$ cat src/rtl/hpm_sampler.sv
// HPM counter sampler: sweeps enabled mhpmcounterN over the shared CSR port,
// optionally clears them, services overflow bits and streams samples out.
//
// state   | meaning
// IDLE    | waiting for start_i, timer expiry or a pending trigger
// SEL     | pick lowest remaining enabled counter index
// RD_CNT  | read mhpmcounterN, capture into sample data
// CLR_CNT | write 0 to mhpmcounterN (clear mode only)
// PUSH    | present (N, value) on the sample port until accepted
// RD_EVT  | read mhpmeventN for overflow service
// WR_EVT  | write mhpmeventN back with bit 63 cleared
// DONE    | one-cycle end-of-sweep pulse
module hpm_sampler #(
   parameter int CSR_ADDR_WIDTH   = 12,
   parameter int XLEN             = 64,
   parameter int HPM_NUM_COUNTERS = 29,
   parameter int PERIOD_WIDTH     = 32
) (
   input  logic                      clk_i,
   input  logic                      rstn_i,
   input  logic                      start_i,
   input  logic [PERIOD_WIDTH-1:0]   period_i,
   input  logic [31:0]               mask_i,
   input  logic                      clear_i,
   input  logic                      csr_gnt_i,
   output logic                      csr_req_o,
   output logic [CSR_ADDR_WIDTH-1:0] csr_addr_o,
   output logic                      csr_we_o,
   output logic [XLEN-1:0]           csr_wdata_o,
   input  logic [XLEN-1:0]           csr_rdata_i,
   input  logic [31:3]               ovf_bits_i,
   output logic                      smp_valid_o,
   input  logic                      smp_ready_i,
   output logic [4:0]                smp_idx_o,
   output logic [XLEN-1:0]           smp_data_o,
   output logic                      busy_o,
   output logic                      done_o,
   output logic                      missed_o
);

   if (XLEN != 64) begin : g_xlen_check
      $error("hpm_sampler: only XLEN=64 is supported");
   end

   localparam logic [CSR_ADDR_WIDTH-1:0] CSR_MHPM_COUNTER_3 = CSR_ADDR_WIDTH'(12'hB03);
   localparam logic [CSR_ADDR_WIDTH-1:0] CSR_MHPM_EVENT_3   = CSR_ADDR_WIDTH'(12'h323);
   localparam int MAX_IDX = HPM_NUM_COUNTERS + 2;

   function automatic logic [31:0] range_mask();
      logic [31:0] m;
      m = '0;
      for (int i = 0; i < 32; i++) m[i] = (i >= 3) && (i <= MAX_IDX);
      return m;
   endfunction

   localparam logic [31:0] RANGE_MASK = range_mask();

   typedef enum logic [2:0] {
      S_IDLE, S_SEL, S_RD_CNT, S_CLR_CNT, S_PUSH, S_RD_EVT, S_WR_EVT, S_DONE
   } state_t;

   state_t                  state_q;
   logic [PERIOD_WIDTH-1:0] timer_q;
   logic                    pending_q;
   logic                    missed_q;
   logic [31:0]             mask_q;
   logic                    clear_q;
   logic [4:0]              idx_q;
   logic [XLEN-1:0]         data_q;
   logic [XLEN-1:0]         evt_q;

   logic                      timer_expire;
   logic                      trigger;
   logic [31:0]               cand;
   logic                      sel_found;
   logic [4:0]                sel_idx;
   logic [31:0]               ovf_full;
   logic [4:0]                offset;
   logic [CSR_ADDR_WIDTH-1:0] addr_off;

   assign timer_expire = (period_i != '0) && (timer_q == period_i - 1'b1);
   assign trigger      = start_i | timer_expire;
   assign cand         = mask_q & RANGE_MASK;
   assign ovf_full     = {ovf_bits_i, 3'b000};
   assign offset       = idx_q - 5'd3;
   assign addr_off     = CSR_ADDR_WIDTH'(offset);

   // Descending scan so the last hit is the lowest enabled index.
   always_comb begin
      sel_found = 1'b0;
      sel_idx   = '0;
      for (int i = 31; i >= 0; i--) begin
         if (cand[i]) begin
            sel_found = 1'b1;
            sel_idx   = 5'(i);
         end
      end
   end

   always_ff @(posedge clk_i or negedge rstn_i) begin
      if (!rstn_i) begin
         state_q   <= S_IDLE;
         timer_q   <= '0;
         pending_q <= 1'b0;
         missed_q  <= 1'b0;
         mask_q    <= '0;
         clear_q   <= 1'b0;
         idx_q     <= '0;
         data_q    <= '0;
         evt_q     <= '0;
      end else begin
         if (period_i == '0 || timer_expire) timer_q <= '0;
         else                                timer_q <= timer_q + 1'b1;

         missed_q <= 1'b0;
         if (state_q != S_IDLE && trigger) begin
            if (pending_q) missed_q  <= 1'b1;
            else           pending_q <= 1'b1;
         end

         case (state_q)
            S_IDLE: begin
               if (trigger || pending_q) begin
                  mask_q    <= mask_i;
                  clear_q   <= clear_i;
                  pending_q <= 1'b0;
                  state_q   <= S_SEL;
               end
            end
            S_SEL: begin
               if (sel_found) begin
                  idx_q   <= sel_idx;
                  state_q <= S_RD_CNT;
               end else begin
                  state_q <= S_DONE;
               end
            end
            S_RD_CNT: begin
               if (csr_gnt_i) begin
                  data_q  <= csr_rdata_i;
                  state_q <= clear_q ? S_CLR_CNT : S_PUSH;
               end
            end
            S_CLR_CNT: if (csr_gnt_i) state_q <= S_PUSH;
            S_PUSH: begin
               if (smp_ready_i) begin
                  if (ovf_full[idx_q]) begin
                     state_q <= S_RD_EVT;
                  end else begin
                     mask_q[idx_q] <= 1'b0;
                     state_q       <= S_SEL;
                  end
               end
            end
            S_RD_EVT: begin
               if (csr_gnt_i) begin
                  evt_q   <= csr_rdata_i;
                  state_q <= S_WR_EVT;
               end
            end
            S_WR_EVT: begin
               if (csr_gnt_i) begin
                  mask_q[idx_q] <= 1'b0;
                  state_q       <= S_SEL;
               end
            end
            S_DONE:  state_q <= S_IDLE;
            default: state_q <= S_IDLE;
         endcase
      end
   end

   assign csr_req_o   = (state_q == S_RD_CNT) || (state_q == S_CLR_CNT) ||
                        (state_q == S_RD_EVT) || (state_q == S_WR_EVT);
   assign csr_we_o    = (state_q == S_CLR_CNT) || (state_q == S_WR_EVT);
   assign csr_addr_o  = ((state_q == S_RD_EVT) || (state_q == S_WR_EVT)) ? CSR_MHPM_EVENT_3 + addr_off :
                        ((state_q == S_RD_CNT) || (state_q == S_CLR_CNT)) ? CSR_MHPM_COUNTER_3 + addr_off :
                        '0;
   assign csr_wdata_o = (state_q == S_WR_EVT) ? {1'b0, evt_q[XLEN-2:0]} : '0;
   assign smp_valid_o = (state_q == S_PUSH);
   assign smp_idx_o   = idx_q;
   assign smp_data_o  = data_q;
   assign busy_o      = (state_q != S_IDLE);
   assign done_o      = (state_q == S_DONE);
   assign missed_o    = missed_q;

endmodule

$ cat config.mk
export PLATFORM = asap7
export DESIGN_NAME = hpm_sampler
export DESIGN_NICKNAME = d
export VERILOG_FILES = /design/src/rtl/hpm_sampler.sv
export SDC_FILE = /design/constraint.sdc
export NUM_CORES = 1
export LEC_CHECK = 0
export CORE_ASPECT_RATIO = 0.9
export CORE_MARGIN = 1
export CORE_UTILIZATION = 35
export CORNER = BC
export CTS_CLUSTER_DIAMETER = 20
export DETAILED_ROUTE_END_ITERATION = 8
export DONT_BUFFER_PORTS = 1
export GPL_ROUTABILITY_DRIVEN = 0
export PLACE_DENSITY = 0.54
export SETUP_SLACK_MARGIN = 15.0
export SLEW_MARGIN = 15
export SYNTH_ARGS = -nofsm -noshare
export SYNTH_HDL_FRONTEND = slang
export SYNTH_SLANG_ARGS = --single-unit
$ cat constraint.sdc
# times in ps, capacitances in fF
create_clock -name clk_i -period 530 [get_ports clk_i]
set_input_delay 106 -clock clk_i [delete_from_list [all_inputs] [get_ports clk_i]]
set_output_delay 106 -clock clk_i [all_outputs]
set_load 2 [all_outputs]
$ cat asap7_excerpts/config.mk
# Some lines of asap7/config.mk
# A value set with ?= is a default, which the design's own settings replace.
export DONT_USE_CELLS          = *x1p*_ASAP7* *xp*_ASAP7*
export DONT_USE_CELLS          += SDF* ICG*
export MIN_ROUTING_LAYER       ?= M2
export MIN_CLK_ROUTING_LAYER   ?= M4
export MAX_ROUTING_LAYER       ?= M7
$ cat asap7_excerpts/tech.lef
# Some lines of asap7/lef/asap7_tech_1x_201209.lef
LAYER M2
  TYPE ROUTING ;
  DIRECTION HORIZONTAL ;
  WIDTH 0.018 ;
  PITCH 0.045 0.036 ;
END M2
LAYER M3
  TYPE ROUTING ;
  DIRECTION VERTICAL ;
  PITCH 0.036 ;
  WIDTH 0.018 ;
END M3
LAYER M4
  TYPE ROUTING ;
  DIRECTION HORIZONTAL ;
  PITCH 0.048 ;
  WIDTH 0.024 ;
END M4
LAYER M5
  TYPE ROUTING ;
  DIRECTION VERTICAL ;
  PITCH 0.048 ;
  WIDTH 0.024 ;
END M5
LAYER M6
  TYPE ROUTING ;
  DIRECTION HORIZONTAL ;
  PITCH 0.064 ;
  WIDTH 0.032 ;
END M6
LAYER M7
  TYPE ROUTING ;
  DIRECTION VERTICAL ;
  PITCH 0.064 ;
  WIDTH 0.032 ;
  TYPE ROUTING ;
  DIRECTION VERTICAL ;
END M7
# Some lines of asap7/lef/asap7sc7p5t_28_R_1x_220121a.lef
SITE asap7sc7p5t
  CLASS CORE ;
  SIZE 0.054 BY 0.270 ;
END asap7sc7p5t
$ cat asap7_excerpts/setRC.tcl
# Some lines of asap7/setRC.tcl
# kohm/um and fF/um, for estimates until the routed wires are extracted.
set_layer_rc -layer M2 -resistance 4.62311E-02 -capacitance 1.84542E-01
set_layer_rc -layer M3 -resistance 3.63251E-02 -capacitance 1.53955E-01
set_layer_rc -layer M4 -resistance 2.03083E-02 -capacitance 1.89434E-01
set_layer_rc -layer M5 -resistance 1.93005E-02 -capacitance 1.71593E-01
set_layer_rc -layer M6 -resistance 1.18619E-02 -capacitance 1.76146E-01
set_layer_rc -layer M7 -resistance 1.25311E-02 -capacitance 1.47030E-01
set_wire_rc -signal -resistance 3.23151E-02 -capacitance 1.73323E-01
set_wire_rc -clock -resistance 5.13971E-02 -capacitance 1.44549E-01
$ cat asap7_excerpts/cells.lib
/* Excerpt of the cell library that the flow read, with its values unchanged. It holds, for a
   selection of cell families, the type with the most total area after synthesis of the first run.
   Some cells of the worst setup path after layout of the first run are included. Delay tables are
   given for some arcs of that path, cut to the rows and columns near its slews and loads. Where
   several tables fit an arc's edges, the slowest sets its delay; tables that set no delay on this
   path are left out. The other tables are samples, cut to their first index points. All files have
   the units and conditions of the first. Other cells, attributes and tables are omitted. */
/* asap7/lib/NLDM/asap7sc7p5t_AO_RVT_FF_nldm_211120.lib.gz */
library (asap7sc7p5t_AO_RVT_FF_nldm_211120) {
  delay_model : table_lookup;
  capacitive_load_unit (1,ff);
  leakage_power_unit : "1pW";
  time_unit : "1ps";
  voltage_unit : "1V";
  nom_temperature : 0;
  nom_voltage : 0.77;
  operating_conditions (PVT_0P77V_0C) {
    process : 1;
    temperature : 0;
    voltage : 0.77;
  }
  lu_table_template (delay_template_7x7_x1) {
    variable_1 : input_net_transition;
    variable_2 : total_output_net_capacitance;
  }
  cell (AO21x1_ASAP7_75t_R) {
    area : 0.08748;
    leakage_power () {
      value : 82.0151;
    }
    pin (Y) {
      direction : output;
      function : "(A1 * A2) + (B)";
      max_capacitance : 46.08;
    }
    pin (A1) {
      direction : input;
      capacitance : 0.620008;
      rise_capacitance : 0.620008;
      fall_capacitance : 0.611597;
    }
    pin (A2) {
      direction : input;
      capacitance : 0.634173;
      rise_capacitance : 0.634173;
      fall_capacitance : 0.634001;
    }
    pin (B) {
      direction : input;
      capacitance : 0.634463;
      rise_capacitance : 0.626818;
      fall_capacitance : 0.634463;
    }
  }
  cell (AO221x1_ASAP7_75t_R) {
    area : 0.1458;
    pin (Y) {
      direction : output;
      function : "(A1 * A2) + (B1 * B2) + (C)";
      max_capacitance : 46.08;
      timing () {
        related_pin : "B1";
        timing_sense : positive_unate;
        timing_type : combinational;
        when : "(A1 * !A2 * B2 * !C)";
        cell_rise (delay_template_7x7_x1) {
          index_1 ("80, 160, 320");
          index_2 ("0.72, 1.44");
          values ( \
            "30.5283, 33.296", \
            "37.722, 40.7389", \
            "46.935, 50.4479" \
          );
        }
      }
    }
    pin (A1) {
      direction : input;
      capacitance : 0.524398;
      rise_capacitance : 0.51688;
      fall_capacitance : 0.524398;
    }
    pin (A2) {
      direction : input;
      capacitance : 0.490212;
      rise_capacitance : 0.487368;
      fall_capacitance : 0.490212;
    }
    pin (B1) {
      direction : input;
      capacitance : 0.570435;
      rise_capacitance : 0.570421;
      fall_capacitance : 0.570435;
    }
    pin (B2) {
      direction : input;
      capacitance : 0.537586;
      rise_capacitance : 0.537586;
      fall_capacitance : 0.532511;
    }
    pin (C) {
      direction : input;
      capacitance : 0.534412;
      rise_capacitance : 0.526688;
      fall_capacitance : 0.534412;
    }
  }
}
/* asap7/lib/NLDM/asap7sc7p5t_OA_RVT_FF_nldm_211120.lib.gz */
library (asap7sc7p5t_OA_RVT_FF_nldm_211120) {
  lu_table_template (delay_template_7x7_x1) {
    variable_1 : input_net_transition;
    variable_2 : total_output_net_capacitance;
  }
  cell (OA211x2_ASAP7_75t_R) {
    area : 0.11664;
    pin (Y) {
      direction : output;
      function : "(A1 * B * C) + (A2 * B * C)";
      max_capacitance : 92.16;
      timing () {
        related_pin : "C";
        timing_sense : positive_unate;
        timing_type : combinational;
        when : "(A1 * A2 * B)";
        cell_fall (delay_template_7x7_x1) {
          index_1 ("5, 10, 20");
          index_2 ("1.44, 2.88, 5.76");
          values ( \
            "27.1437, 30.0481, 34.6625", \
            "28.6706, 31.5883, 36.2155", \
            "31.9513, 34.8739, 39.486" \
          );
        }
      }
    }
    pin (A1) {
      direction : input;
      capacitance : 0.541166;
      rise_capacitance : 0.536639;
      fall_capacitance : 0.541166;
    }
    pin (A2) {
      direction : input;
      capacitance : 0.570419;
      rise_capacitance : 0.570067;
      fall_capacitance : 0.570419;
    }
    pin (B) {
      direction : input;
      capacitance : 0.437017;
      rise_capacitance : 0.437017;
      fall_capacitance : 0.430291;
    }
    pin (C) {
      direction : input;
      capacitance : 0.447261;
      rise_capacitance : 0.447261;
      fall_capacitance : 0.439142;
    }
  }
}
/* asap7/lib/NLDM/asap7sc7p5t_SIMPLE_RVT_FF_nldm_211120.lib.gz */
library (asap7sc7p5t_SIMPLE_RVT_FF_nldm_250407) {
  lu_table_template (delay_template_7x7) {
    variable_1 : input_net_transition;
    variable_2 : total_output_net_capacitance;
  }
  cell (AND5x1_ASAP7_75t_R) {
    area : 0.11664;
    pin (Y) {
      direction : output;
      function : "(A * B * C * D * E)";
      max_capacitance : 368.64;
      timing () {
        related_pin : "E";
        timing_sense : positive_unate;
        timing_type : combinational;
        cell_fall (delay_template_7x7) {
          index_1 ("5, 10");
          index_2 ("5.76, 11.52");
          values ( \
            "28.9746, 42.4572", \
            "30.6769, 44.174" \
          );
        }
      }
    }
    pin (A) {
      direction : input;
      capacitance : 0.565781;
      rise_capacitance : 0.563914;
      fall_capacitance : 0.565781;
    }
    pin (B) {
      direction : input;
      capacitance : 0.521039;
      rise_capacitance : 0.521039;
      fall_capacitance : 0.510908;
    }
    pin (C) {
      direction : input;
      capacitance : 0.519626;
      rise_capacitance : 0.519626;
      fall_capacitance : 0.508592;
    }
    pin (D) {
      direction : input;
      capacitance : 0.519304;
      rise_capacitance : 0.519304;
      fall_capacitance : 0.507665;
    }
    pin (E) {
      direction : input;
      capacitance : 0.560405;
      rise_capacitance : 0.560405;
      fall_capacitance : 0.547897;
    }
  }
  cell (NOR2x1_ASAP7_75t_R) {
    area : 0.08748;
    cell_leakage_power : 45.8729;
    leakage_power () {
      value : 45.8729;
    }
    pin (Y) {
      direction : output;
      function : "(!A * !B)";
      max_capacitance : 46.08;
    }
    pin (A) {
      direction : input;
      capacitance : 1.08944;
      rise_capacitance : 1.05275;
      fall_capacitance : 1.08944;
    }
    pin (B) {
      direction : input;
      capacitance : 1.10419;
      rise_capacitance : 1.10419;
      fall_capacitance : 1.10223;
    }
  }
  cell (OR3x1_ASAP7_75t_R) {
    area : 0.08748;
    pin (Y) {
      direction : output;
      function : "(A) + (B) + (C)";
      max_capacitance : 46.08;
      timing () {
        related_pin : "A";
        timing_sense : positive_unate;
        timing_type : combinational;
        cell_fall (delay_template_7x7) {
          index_1 ("40, 80");
          index_2 ("0.72, 1.44");
          values ( \
            "26.5332, 29.1725", \
            "33.1559, 35.8486" \
          );
        }
      }
    }
    pin (A) {
      direction : input;
      capacitance : 0.653695;
      rise_capacitance : 0.653695;
      fall_capacitance : 0.652467;
    }
    pin (B) {
      direction : input;
      capacitance : 0.613187;
      rise_capacitance : 0.60146;
      fall_capacitance : 0.613187;
    }
    pin (C) {
      direction : input;
      capacitance : 0.646268;
      rise_capacitance : 0.633163;
      fall_capacitance : 0.646268;
    }
  }
}
/* asap7/lib/NLDM/asap7sc7p5t_SEQ_RVT_FF_nldm_220123.lib */
library (asap7sc7p5t_SEQ_RVT_FF_nldm_220123) {
  power_lut_template (passive_power_template_7x1) {
    variable_1 : input_transition_time;
  }
  cell (DFFASRHQNx1_ASAP7_75t_R) {
    area : 0.37908;
    leakage_power () {
      value : 190.671;
    }
    pin (QN) {
      direction : output;
      function : "IQN";
      max_capacitance : 46.08;
    }
    pin (CLK) {
      direction : input;
      capacitance : 0.503152;
      rise_capacitance : 0.503152;
      fall_capacitance : 0.502958;
      internal_power () {
        when : "(!D * !RESETN * !SETN * !QN)";
        rise_power (passive_power_template_7x1) {
          index_1 ("5, 10");
          values ( \
            "0.3345, 0.32966" \
          );
        }
      }
    }
    pin (D) {
      direction : input;
      capacitance : 0.623429;
      rise_capacitance : 0.623429;
      fall_capacitance : 0.620511;
    }
    pin (RESETN) {
      direction : input;
      capacitance : 0.802909;
      rise_capacitance : 0.802909;
      fall_capacitance : 0.800303;
    }
    pin (SETN) {
      direction : input;
      capacitance : 1.16446;
      rise_capacitance : 1.16211;
      fall_capacitance : 1.16446;
    }
    ff (IQN,IQNN) {
      clear : "!SETN";
      clocked_on : "CLK";
      next_state : "!D";
      preset : "!RESETN";
    }
  }
}
# Use of the excerpt's cells after synthesis of the first run
[synth_cells_by_type] cell="DFFASRHQNx1" n=199 area_um2=75.437
[synth_cells_by_type] cell="NOR2x1" n=204 area_um2=17.846
[synth_cells_by_type] cell="AO21x1" n=135 area_um2=11.810
[synth_cells_by_type] cell="OA211x2" n=52 area_um2=6.065
[synth_cells_by_type] cell="OR3x1" n=59 area_um2=5.161
[synth_cells_by_type] cell="AO221x1" n=29 area_um2=4.228
[synth_cells_by_type] cell="AND5x1" n=8 area_um2=0.933
[synth_cells_by_type] cell="other types (31)" n=493 area_um2=42.472
[synth_cells_by_type] cell="total" n=1179 area_um2=163.952

# Slew, load and delay along the final worst setup path of the first run
# Extracted parasitics: loads include the wires, and delays are computed at the effective capacitance, not at the whole load.
[layout_path_start] path_type="input port to flip-flop" port_arrival_ps=106.0
[layout_path_arcs] cell="OR5x1" arc="E to Y" edge_in_out="fall to fall" input_wire_delay_ps=0.2 in_slew_ps=0.5 load_fF=9.35 cell_delay_ps=56.0
[layout_path_arcs] cell="OR4x1" arc="A to Y" edge_in_out="fall to fall" input_wire_delay_ps=1.8 in_slew_ps=57.5 load_fF=2.28 cell_delay_ps=39.1
[layout_path_arcs] cell="OR4x1" arc="B to Y" edge_in_out="fall to fall" input_wire_delay_ps=0.4 in_slew_ps=19.2 load_fF=7.97 cell_delay_ps=47.0
[layout_path_arcs] cell="OR3x1" arc="A to Y" edge_in_out="fall to fall" input_wire_delay_ps=0.8 in_slew_ps=47.8 load_fF=0.51 cell_delay_ps=27.1
[layout_path_arcs] cell="OA211x2" arc="C to Y" edge_in_out="fall to fall" input_wire_delay_ps=0.0 in_slew_ps=8.3 load_fF=0.60 cell_delay_ps=26.5
[layout_path_arcs] cell="AND5x1" arc="E to Y" edge_in_out="fall to fall" input_wire_delay_ps=0.0 in_slew_ps=9.0 load_fF=4.71 cell_delay_ps=27.3
[layout_path_arcs] cell="AO21x1" arc="A1 to Y" edge_in_out="fall to fall" input_wire_delay_ps=1.4 in_slew_ps=28.2 load_fF=4.49 cell_delay_ps=30.0
[layout_path_arcs] cell="OAI21x1" arc="A2 to Y" edge_in_out="fall to rise" input_wire_delay_ps=0.6 in_slew_ps=26.7 load_fF=22.90 cell_delay_ps=62.8
[layout_path_arcs] cell="AO221x1" arc="B1 to Y" edge_in_out="rise to rise" input_wire_delay_ps=14.4 in_slew_ps=156.2 load_fF=0.67 cell_delay_ps=37.2
[layout_capture] arrival_time_ps=478.5 required_ps=572.2 path_slack_ps=93.6

==> impl_results.md, run 1 <==
- Vias in the first global route: 10000
- Critical Path Sink Type: register
- RSZ-0062 raised after global routing: false
- Crit-path max FO: 29
- First-pass detailed-route iteration total: 4
- Combinational power share: 40.4%
- Core ar.: 461 um^2
- Cell row count: 75
- Synth Register Bits: 199
- Area Growth Syn to Fin: 10.7%
- PwrDens: 16000 mW/mm^2
- Post-Route Setup TNS: 0 ps
- Final HPWL from detailed placement: 2.80 mm
- Netlist Area Pre-Place: 164 um^2
- Hold Crit Class: in2async
- Syn avg cell area: 0.139 um^2
- Worst R2R Path Depth: 9
- Fin nets: 1498
- Clock skew: 8.15 ps
- Slew HR: 12.9%
- Later-pin clock latency in the skew report: 65 ps
- Die Footprint: 559 um^2
- Postcts setup bufs: 0
- Max_cap viols: 0
- Clock power share: 20.5%
- Fillers: 2230
- Top FF cell, synth: DFFASRHQNx1
- Number of gates resized after cts: 0
- Largest net degree at the start of global routing: 200
- Worst reg2reg endpoint: timer_q[31]$_DFF_PN0_
- P_leak: 82.7 nW
- Top-area cell type share of the netlist area: 46.0%
- Longest Clk Path Bufs: 2
- Post-synth top cells: NOR2x1 (204), DFFASRHQNx1 (199), INVx1 (139)
- 1st-iter DRT viols: 305
- # diodes: 0
- Critical path class: in2reg
- WL M2: 1.48 mm
- Post-route ant nets: 0
- Switching Fraction: 39.2%
- Yosys cell types: 38
- Post-Layout Inst Area: 181 um^2
- R2r startpoint: timer_q[0]$_DFF_PN0_
- Psw: 1.14 mW
- Area contributors post-synth: DFFASRHQNx1 (46%), NOR2x1 (11%), AO21x1 (7.2%)
- Placement Cell Area: 173 um^2
- Worst endpoint required time: 572 ps
- Sequential share of the synthesized area: 46.0%
- Outcome: completed
- Internal: 1.77 mW
- R2R setup slack: 109 ps
- Share of cells above drive strength 1: 14.7%
- Gr usage total: 8.37%
- FMAX: 2.29 GHz
- CTS root buffer: BUFx8
- Slew Limit Fails: 0
- Die H: 22.5 um
- YS warnings: 1
- Post-route DRC: 0
- Measured slew at the worst slew-check pin: 279 ps
- Num CTS Buffers: 17
- Final setup viols: 0
- Cts hold-fix bufs: 0
- Die W: 24.8 um
- Grt ovf: 0
- Worst EP arrival: 479 ps
- Avg Vias per Cell: 7.49
- Asr flop ratio synth: 100%
- Starting Density: 35.5%
- Dominant cell by count in the synthesized netlist: NOR2x1
- CTS tree: done
- Sink Count: 199
- Seq pwr share: 39.1%
- Largest area contributor in the netlist: DFFASRHQNx1
- Vias: 11200
- I/O Pins: 314
- Htree depth: 4
- Worst-path clk slew: 13 ps
- DR WL M3: 1.67 mm
- Peak supply drop: 3.23 mV
- Tcrit/Tclk final: 82.3%
- Fin crit period: 436 ps
- Number of buffers added on ports: 0
- Post-synthesis cell count: 1179
- Final Hold Fails: 0
- Drt total wl: 3.94 mm
- Critical path launch point type: input pin
- Avg WL per Cell: 2.63 um
- Global-route wire length before repair: 5.80 mm
- M4 routed WL: 547 um
## layout by cell type (no fill, tap or decap), types with 12 or more instances in the layout
cell type and count:
AND3x1 47, OA21x2 13, OR3x1 58, XNOR2x2 28, XOR2x2 19, NAND2x1 58
OR4x1 14, INVx1 139, AO221x1 29, AO21x1 135, AND2x2 12, NOR2x1 204
DFFASRHQNx1 199, OA211x2 52, TIEHIx1 199, OR2x2 22, OAI21x1 16, AND4x1 15
BUFx16f 17
## cells by family (layout without fill, tap and decap cells)
family	Yosys count	in the layout	share of synthesized area [%]
simple gates	454	454	25.0
compound gates	266	266	17.3
buf+inv	211	179	7.00
flops	199	199	46.0
xor+xnor	47	47	4.60
other cells	2	202	0.0534
## power groups by stage
stage          clock [mW]  combinational (mW)  sequential, mW
2_1_floorplan           0                1.12            1.08
3_3_place_gp            0                1.15            1.14
3_5_place_dp            0                1.16            1.14
4_1_cts             0.609                1.16            1.14
5_1_grt             0.626                1.23            1.15
6_report            0.596                1.17            1.13
## metrics by stage
step | setup slack, ps | util [%] | std cells | hold WS, ps | power, mW
2_1_floorplan | 103 | - | 1379 | 42.1 | 2.19
3_3_place_gp | 41.8 | 37.4 | 1464 | 44.2 | 2.30
3_5_place_dp | 41.1 | 37.4 | 1464 | 44.4 | 2.30
4_1_cts | 102 | 39.2 | 1495 | 23.8 | 2.91
5_1_grt | 87.0 | 39.3 | 1497 | 17.8 | 3.01
6_report | 93.6 | 39.3 | 1497 | 21.3 | 2.90
## worst max-delay path by stage
stage	from	to	slack, ps	cells after the start
floorplan	period_i[4]	mask_q[22]$_DFFE_PN0P_	103	14
global placement	period_i[4]	mask_q[18]$_DFFE_PN0P_	42	9
detailed placement	period_i[4]	mask_q[17]$_DFFE_PN0P_	41	9
CTS	period_i[4]	mask_q[15]$_DFFE_PN0P_	102	9
global route	period_i[4]	mask_q[13]$_DFFE_PN0P_	87	9
finish	period_i[4]	mask_q[12]$_DFFE_PN0P_	94	9
## flip-flops by register name, indices dropped and copies added, names as in the netlist
register and count:
pending_q 1, timer_q 32, mask_q 29, clear_q 1, smp_data_o 64, smp_idx_o 5
state_q 3, evt_q 63, missed_o 1
## cell type report
| class | count | area (um^2) | share of cell area (%) |
|---|---|---|---|
| tie | 202 | 8.84 | 4.87 |
| tap | 150 | 4.37 | 2.41 |
| clock inverter | 11 | 2.29 | 1.26 |
| timing repair buffer | 9 | 1.49 | 0.819 |
| clock buffer | 20 | 5.89 | 3.25 |
| inverter | 139 | 6.08 | 3.35 |
| sequential | 199 | 75.4 | 41.6 |
| multi-input combinational | 767 | 77.1 | 42.5 |
## layer usage
layer,vias to the layer above,track usage [%],share of wire [%]
M7,-,0,0
M6,0,0,0
M5,0,3.85,6.1
M4,174,5.45,14
M3,764,14.4,42
M2,6213,18.2,38
M1,4060,-,-
## critical path, stage by stage
cell     delay (ps)
OR5x1            56
OR4x1            39
OR4x1            47
OR3x1            27
OA211x2          26
AND5x1           27
AO21x1           30
OAI21x1          63
AO221x1          37
No activity file was read; power rests on OpenSTA's default activity.
==> run 2, diff against run 1 <==
Clock period 530 ps to 423 ps, I/O delays scaled along.
==> run 2 against run 1 <==
  * Sequential share of layout area fell by 0.42 points
  * First-iteration DRC count rose by 15%
  * Sequential cell count did not move
  * Wire length rose by 0.18%
  * Count of clock-buffer cells in the layout fell by 2
  * Register-to-register slack got worse by 82 ps
  * Setup slack got worse by 66 ps
  * Clock skew rose by 0.10 ps
  * Combinational power rose by 27%
==> impl_results.md, run 2 (synthesis results as in run 1) <==
- Peak supply drop: 4.02 mV (+25%)
- Sink Count: 199 (unchanged)
- FMAX: 2.53 GHz
- Slew Limit Fails: 0 (unchanged)
- Worst Slack Setup Final: 27.6 ps (-66.0 ps)
- Total power: 3.64 mW (+26%)
- Dpl ws: 10.9 ps (-30.2 ps)
- Most frequent cells in the layout: NOR2x1 (204), DFFASRHQNx1 (199), TIEHIx1 (199)
- CTS root buffer: BUFx8
- Fin crit period: 395 ps
- Critical Path Sink Type: register
- Avg Vias per Cell: 7.42 (-0.95%)
- Core ar.: 461 um^2 (unchanged)
- Final HPWL from detailed placement: 2.85 mm (+1.8%)
- Largest net degree at the start of global routing: 197 (-1.5%)
- R2r startpoint: timer_q[3]$_DFF_PN0_
- Commonest non-fill, non-tap cell in the layout: NOR2x1
- Psw: 1.45 mW (+27%)
- 1st-iter DRT viols: 350 (+15%)
- Worst endpoint required time: 469 ps (-103 ps)
- Global-route wire length before repair: 5.82 mm (+0.38%)
- Hold Crit Class: in2async
- Avg WL per Cell: 2.61 um (-0.62%)
- Drt total wl: 3.94 mm (+0.18%)
- Grt ovf: 0 (unchanged)
- Number of buffers added on ports: 0 (unchanged)
- Outcome: completed
- Die H: 22.5 um (unchanged)
- Clock power share: 20.7% (+0.2 points)
- Worst EP arrival: 441 ps (-37 ps)
- Postcts setup bufs: 0 (unchanged)
- Reg area: 75.4 um^2 (unchanged)
- Critical path class: reg2reg
- Vias: 11200 (-0.15%)
- Num CTS Buffers: 17 (unchanged)
- Slew HR: 33.8% (+21 points)
- Later-pin clock latency in the skew report: 66 ps (about the same)
- Clock skew: 8.25 ps (+0.102 ps)
- PwrDens: 19900 mW/mm^2 (+24%)
- Fin nets: 1509 (+0.73%)
- Critical path launch point type: register
- RSZ-0062 raised after global routing: false
- Final setup viols: 0 (unchanged)
- Post-Route Setup TNS: 0 ps (unchanged)
- Tcrit/Tclk final: 93.5%
- Cell row count: 75 (unchanged)
- Area Growth Syn to Fin: 11.8%
- Die Footprint: 559 um^2 (unchanged)
- I/O Pins: 314 (unchanged)
- Final Hold Fails: 0 (unchanged)
- Crit-path max FO: 6 (-79%)
- Max_cap viols: 0 (unchanged)
- First-pass detailed-route iteration total: 4 (unchanged)
- Longest Clk Path Bufs: 2 (unchanged)
- Seq pwr share: 38.4% (-0.7 points)
- Share of cells above drive strength 1: 15.5% (+0.75 points)
- CTS tree: done
- Switching Fraction: 39.7% (+0.57 points)
- Gr usage total: 8.44% (+0.065 points)
- Vias in the first global route: 10000 (-0.32%)
- Combinational power share: 40.9% (+0.5 points)
- # diodes: 0 (unchanged)
- Die W: 24.8 um (unchanged)
- Internal: 2.20 mW (+24%)
- CP startpoint: timer_q[3]$_DFF_PN0_
- Starting Density: 35.5% (unchanged)
- Htree depth: 4 (unchanged)
- Hold_ws: 7.24 ps (-14.1 ps)
- Measured slew at the worst slew-check pin: 212 ps (-66.7 ps)
- Worst-path clk slew: 13 ps (about the same)
- P_leak: 83.9 nW (+1.5%)
- Max FFs per register: 64 (unchanged)
- Fillers: 2279 (+2.2%)
- Post-route DRC: 0 (unchanged)
- Post-route ant nets: 0 (unchanged)
- Area of the multi-input gates: 77.1 um^2 (unchanged)
[run 2: changes by cell type in the layout (fill, tap and decap cells not counted)]
cell,delta
BUFx12,-1
BUFx2,+1
BUFx24,-1
BUFx3,+7
BUFx6f,+4
BUFx8,-1
CKINVDCx10,+1
CKINVDCx5p33,+3
CKINVDCx6p67,-1
CKINVDCx8,+2
INVx4,-1
INVx5,-1
[run 2: critical path: stages, from the launching register on]
cell,delay [ps]
DFFASRHQNx1,51
OR5x1,50
OR5x1,47
OR5x1,38
OR4x1,37
OR3x1,34
OR4x1,41
OR4x1,34
XOR2x2,27
AND2x4,13
[run 2: what timing repair did]
action / 4_1_cts / 5_1_grt
endpoints found under the setup margin: 0 / 0
resized for setup: 0 / 0
hold endpoints to repair: 4 / 0
hold buffers: 1 / 0
[run 2: power groups by stage]
| stage | Combinational, mW | Clock, mW | Sequential (mW) |
|---|---|---|---|
| 2_1_floorplan | 1.40 | 0 | 1.35 |
| 3_3_place_gp | 1.47 | 0 | 1.41 |
| 3_5_place_dp | 1.48 | 0 | 1.41 |
| 4_1_cts | 1.49 | 0.769 | 1.40 |
| 5_1_grt | 1.56 | 0.792 | 1.42 |
| 6_report | 1.49 | 0.755 | 1.40 |
[run 2: through the flow]
step | area (um^2) | std cells | util, %
2_1_floorplan | 173 | 1379 | -
5_1_grt | 183 | 1509 | 39.7
6_report | 183 | 1509 | 39.7
3_5_place_dp | 174 | 1475 | 37.7
3_3_place_gp | 174 | 1475 | 37.7
4_1_cts | 183 | 1508 | 39.7
[run 2: layout make-up]
type | instances | area share [%]
Tie cell | 202 | 4.82
Clock buffer | 18 | 2.99
Clock inverter | 14 | 2.02
Inverter | 139 | 3.32
Timing Repair Buffer | 20 | 1.26
Multi-Input combinational cell | 767 | 42.1
Sequential cell | 199 | 41.1
Tap cell | 150 | 2.39
[run 2: worst paths after layout]
| check | end | slack [ps] | cells after the start |
|---|---|---|---|
| setup / recovery | timer_q[31]$_DFF_PN0_ | 28 | 9 |
| hold / removal | evt_q[28]$_DFFE_PN0P_ | 7 | 0 |
| setup reg to reg | timer_q[31]$_DFF_PN0_ | 28 | 9 |
| hold reg to reg | missed_o$_DFF_PN0_ | 46 | 2 |
| max in group asynchronous | timer_q[8]$_DFF_PN0_ | 324 | 1 |
| min in group clk_i | evt_q[32]$_DFFE_PN0P_ | 20 | 1 |
[run 2: layer usage]
metal  vias to the layer above  GRT usage, %  routed length (um)
M4                         187          5.44                 567
M2                        6179          18.7                1490
M6                           0             0                   0
M7                           -             0                   0
M3                         745          14.4                1660
M1                        4083             -                   -
M5                           0          3.65                 227
==> run 3, diff against run 2 <==
Settings changed: CORE_UTILIZATION 35 to 40, PLACE_DENSITY 0.54 to 0.6.
==> run 3 against run 2 <==
  * Final cell count decreased by 0.46%
  * Critical path depth stayed put
  * Die area fell by 11%
  * Register-to-register slack gained 7 ps
  * First-iteration DRC count fell by 13%
  * Cell area is 0.19% lower
  * Sequential share of layout area grew 0.079 points
==> impl_results.md, run 3 (synthesis results as in run 1) <==
- R2R setup slack: 34 ps (+7 ps)
- Cells after DPL: 1468 (-0.47%)
- CTS tree: done
- Slew HR: 25.1% (-8.7 points)
- Global-route wire length before repair: 5.64 mm (-3.1%)
- Worst Slack Setup Final: 34.3 ps (+6.72 ps)
- Drt total wl: 3.79 mm (-3.8%)
- Reg area: 75.4 um^2 (unchanged)
- RSZ-0062 raised after global routing: false
- Outcome: completed
- Clock power share: 20.6% (about the same)
- R2r startpoint: timer_q[3]$_DFF_PN0_
- PwrDens: 19900 mW/mm^2 (+0.19%)
- Combinational power share: 41.2% (+0.3 points)
- Final core occ: 45.5% (+5.8 points)
- Area Growth Syn to Fin: 11.6%
- Post-route DRC: 0 (unchanged)
- P_leak: 84.8 nW (+1.0%)
- Most frequent cells in the layout: NOR2x1 (204), DFFASRHQNx1 (199), TIEHIx1 (199)
- Max_cap viols: 0 (unchanged)
- Number of buffers added on ports: 0 (unchanged)
- Longest Clk Path Bufs: 2 (unchanged)
- 1st-iter DRT viols: 305 (-13%)
- Die H: 21.2 um (-5.9%)
- Measured slew at the worst slew-check pin: 240 ps (+27.8 ps)
- Starting Density: 40.8% (+5.2 points)
- Critical path launch point type: register
- Hold Crit Class: in2async
- Worst reg2reg endpoint: timer_q[31]$_DFF_PN0_
- Switching Fraction: 39.0% (-0.70 points)
- I/O Pins: 314 (unchanged)
- FMAX: 2.57 GHz (+1.7%)
- Fillers: 1985 (-13%)
- Worst-path clk slew: 13 ps (about the same)
- Commonest non-fill, non-tap cell in the layout: NOR2x1
- Worst EP arrival: 434 ps (-8 ps)
- Layout Cells excl Fill: 1502 (-0.46%)
- Postcts setup bufs: 0 (unchanged)
- Largest net degree at the start of global routing: 200 (+1.5%)
- Worst R2R Path Depth: 9 (unchanged)
- Hold_ws: 19.9 ps (+12.7 ps)
- Dpl ws: 15.8 ps (+4.95 ps)
- Core ar.: 402 um^2 (-13%)
- Htree depth: 4 (unchanged)
- Placement Cell Area: 174 um^2 (about the same)
- Post-Layout Inst Area: 183 um^2 (-0.19%)
- Internal: 2.22 mW (+1.2%)
- Vias: 11300 (+0.69%)
- Number of gates resized after cts: 0 (unchanged)
- Peak supply drop: 8.41 mV (+110%)
- Slew Limit Fails: 0 (unchanged)
- Final Hold Fails: 0 (unchanged)
- Fin crit period: 389 ps (-6.72 ps)
- Final HPWL from detailed placement: 2.80 mm (-1.9%)
- Area of the multi-input gates: 77.1 um^2 (unchanged)
- Crit-path max FO: 6 (unchanged)
- Grt ovf: 0 (unchanged)
- Clock skew: 5.84 ps (-2.41 ps)
- Tcrit/Tclk final: 91.9% (-1.6 points)
- Later-pin clock latency in the skew report: 62 ps (-4 ps)
- Post-route ant nets: 0 (unchanged)
- CTS root buffer: BUFx8
- Gr usage total: 9.06% (+0.62 points)
- Cts hold-fix bufs: 0 (-1)
- Max FFs per register: 64 (unchanged)
- Critical Path Sink Type: register
- # diodes: 0 (unchanged)
- Share of cells above drive strength 1: 15.6% (+0.19 points)
- Die Footprint: 495 um^2 (-11%)
- Post-Route Setup TNS: 0 ps (unchanged)
- Cell row count: 70 (-6.7%)
- Final setup viols: 0 (unchanged)
- Sink Count: 199 (unchanged)
- Total power: 3.64 mW (about the same)
- Psw: 1.42 mW (-1.8%)
- Fin nets: 1512 (+0.20%)
- Worst endpoint required time: 468 ps (about the same)
- Critical path class: reg2reg
- Avg Vias per Cell: 7.50 (+1.2%)
- Die W: 23.3 um (-5.9%)
- Vias in the first global route: 9840 (-1.6%)
- First-pass detailed-route iteration total: 4 (unchanged)
- Seq pwr share: 38.2% (-0.2 points)
- Avg WL per Cell: 2.52 um (-3.4%)
- Num CTS Buffers: 17 (unchanged)
==> run 3: cell count changes in the layout (fill, tap and decap cells not counted) <==
cell	before	now
BUFx24	0	1
CKINVDCx6p67	3	4
BUFx6f	6	5
CKINVDCx10	1	0
CKINVDCx8	2	0
BUFx3	12	16
BUFx8	2	4
BUFx12	0	1
CKINVDCx5p33	4	2
==> run 3: layout make-up <==
cell class              count  area share, %
clock buffers              22           3.35
clock inverters            10           1.32
inverters                 139           3.32
multi-input cells         767           42.1
flip-flops and latches    199           41.2
well taps                 140           2.23
tie cells                 202           4.83
repair buffers             23           1.58
==> run 3: per-layer routing <==
| layer | track usage (%) | vias up | routed length, um |
|---|---|---|---|
| M4 | 4.97 | 184 | 540 |
| M7 | 0 | - | 0 |
| M5 | 2.66 | 0 | 176 |
| M3 | 16.0 | 757 | 1650 |
| M6 | 0 | 0 | 0 |
| M2 | 21.5 | 6241 | 1430 |
| M1 | - | 4089 | - |
==> run 3: worst max path at each step <==
stage	startpoint	endpoint	slack, ps	depth (start not counted)
finish	timer_q[3]$_DFF_PN0_	timer_q[31]$_DFF_PN0_	34	9
global route	timer_q[3]$_DFF_PN0_	timer_q[31]$_DFF_PN0_	27	9
CTS	timer_q[3]$_DFF_PN0_	timer_q[31]$_DFF_PN0_	35	9
detailed placement	period_i[11]	mask_q[16]$_DFFE_PN0P_	16	11
global placement	period_i[11]	mask_q[28]$_DFFE_PN0P_	17	11
floorplan	period_i[4]	mask_q[22]$_DFFE_PN0P_	18	14
==> run 3: power by group through the flow <==
stage,sequential (mW),combinational [mW],clock (mW)
global placement,1.40,1.48,0
floorplan,1.35,1.40,0
detailed placement,1.40,1.48,0
global route,1.41,1.58,0.784
CTS,1.39,1.49,0.765
finish,1.39,1.50,0.751
==> run 3: worst max-delay path, stage by stage (launching register included) <==
cell and delay (ps):
DFFASRHQNx1 52, OR5x1 49, OR5x1 41, OR5x1 46, OR4x1 40, OR3x1 27
OR4x1 39, OR4x1 33, XOR2x2 27, AND2x4 13
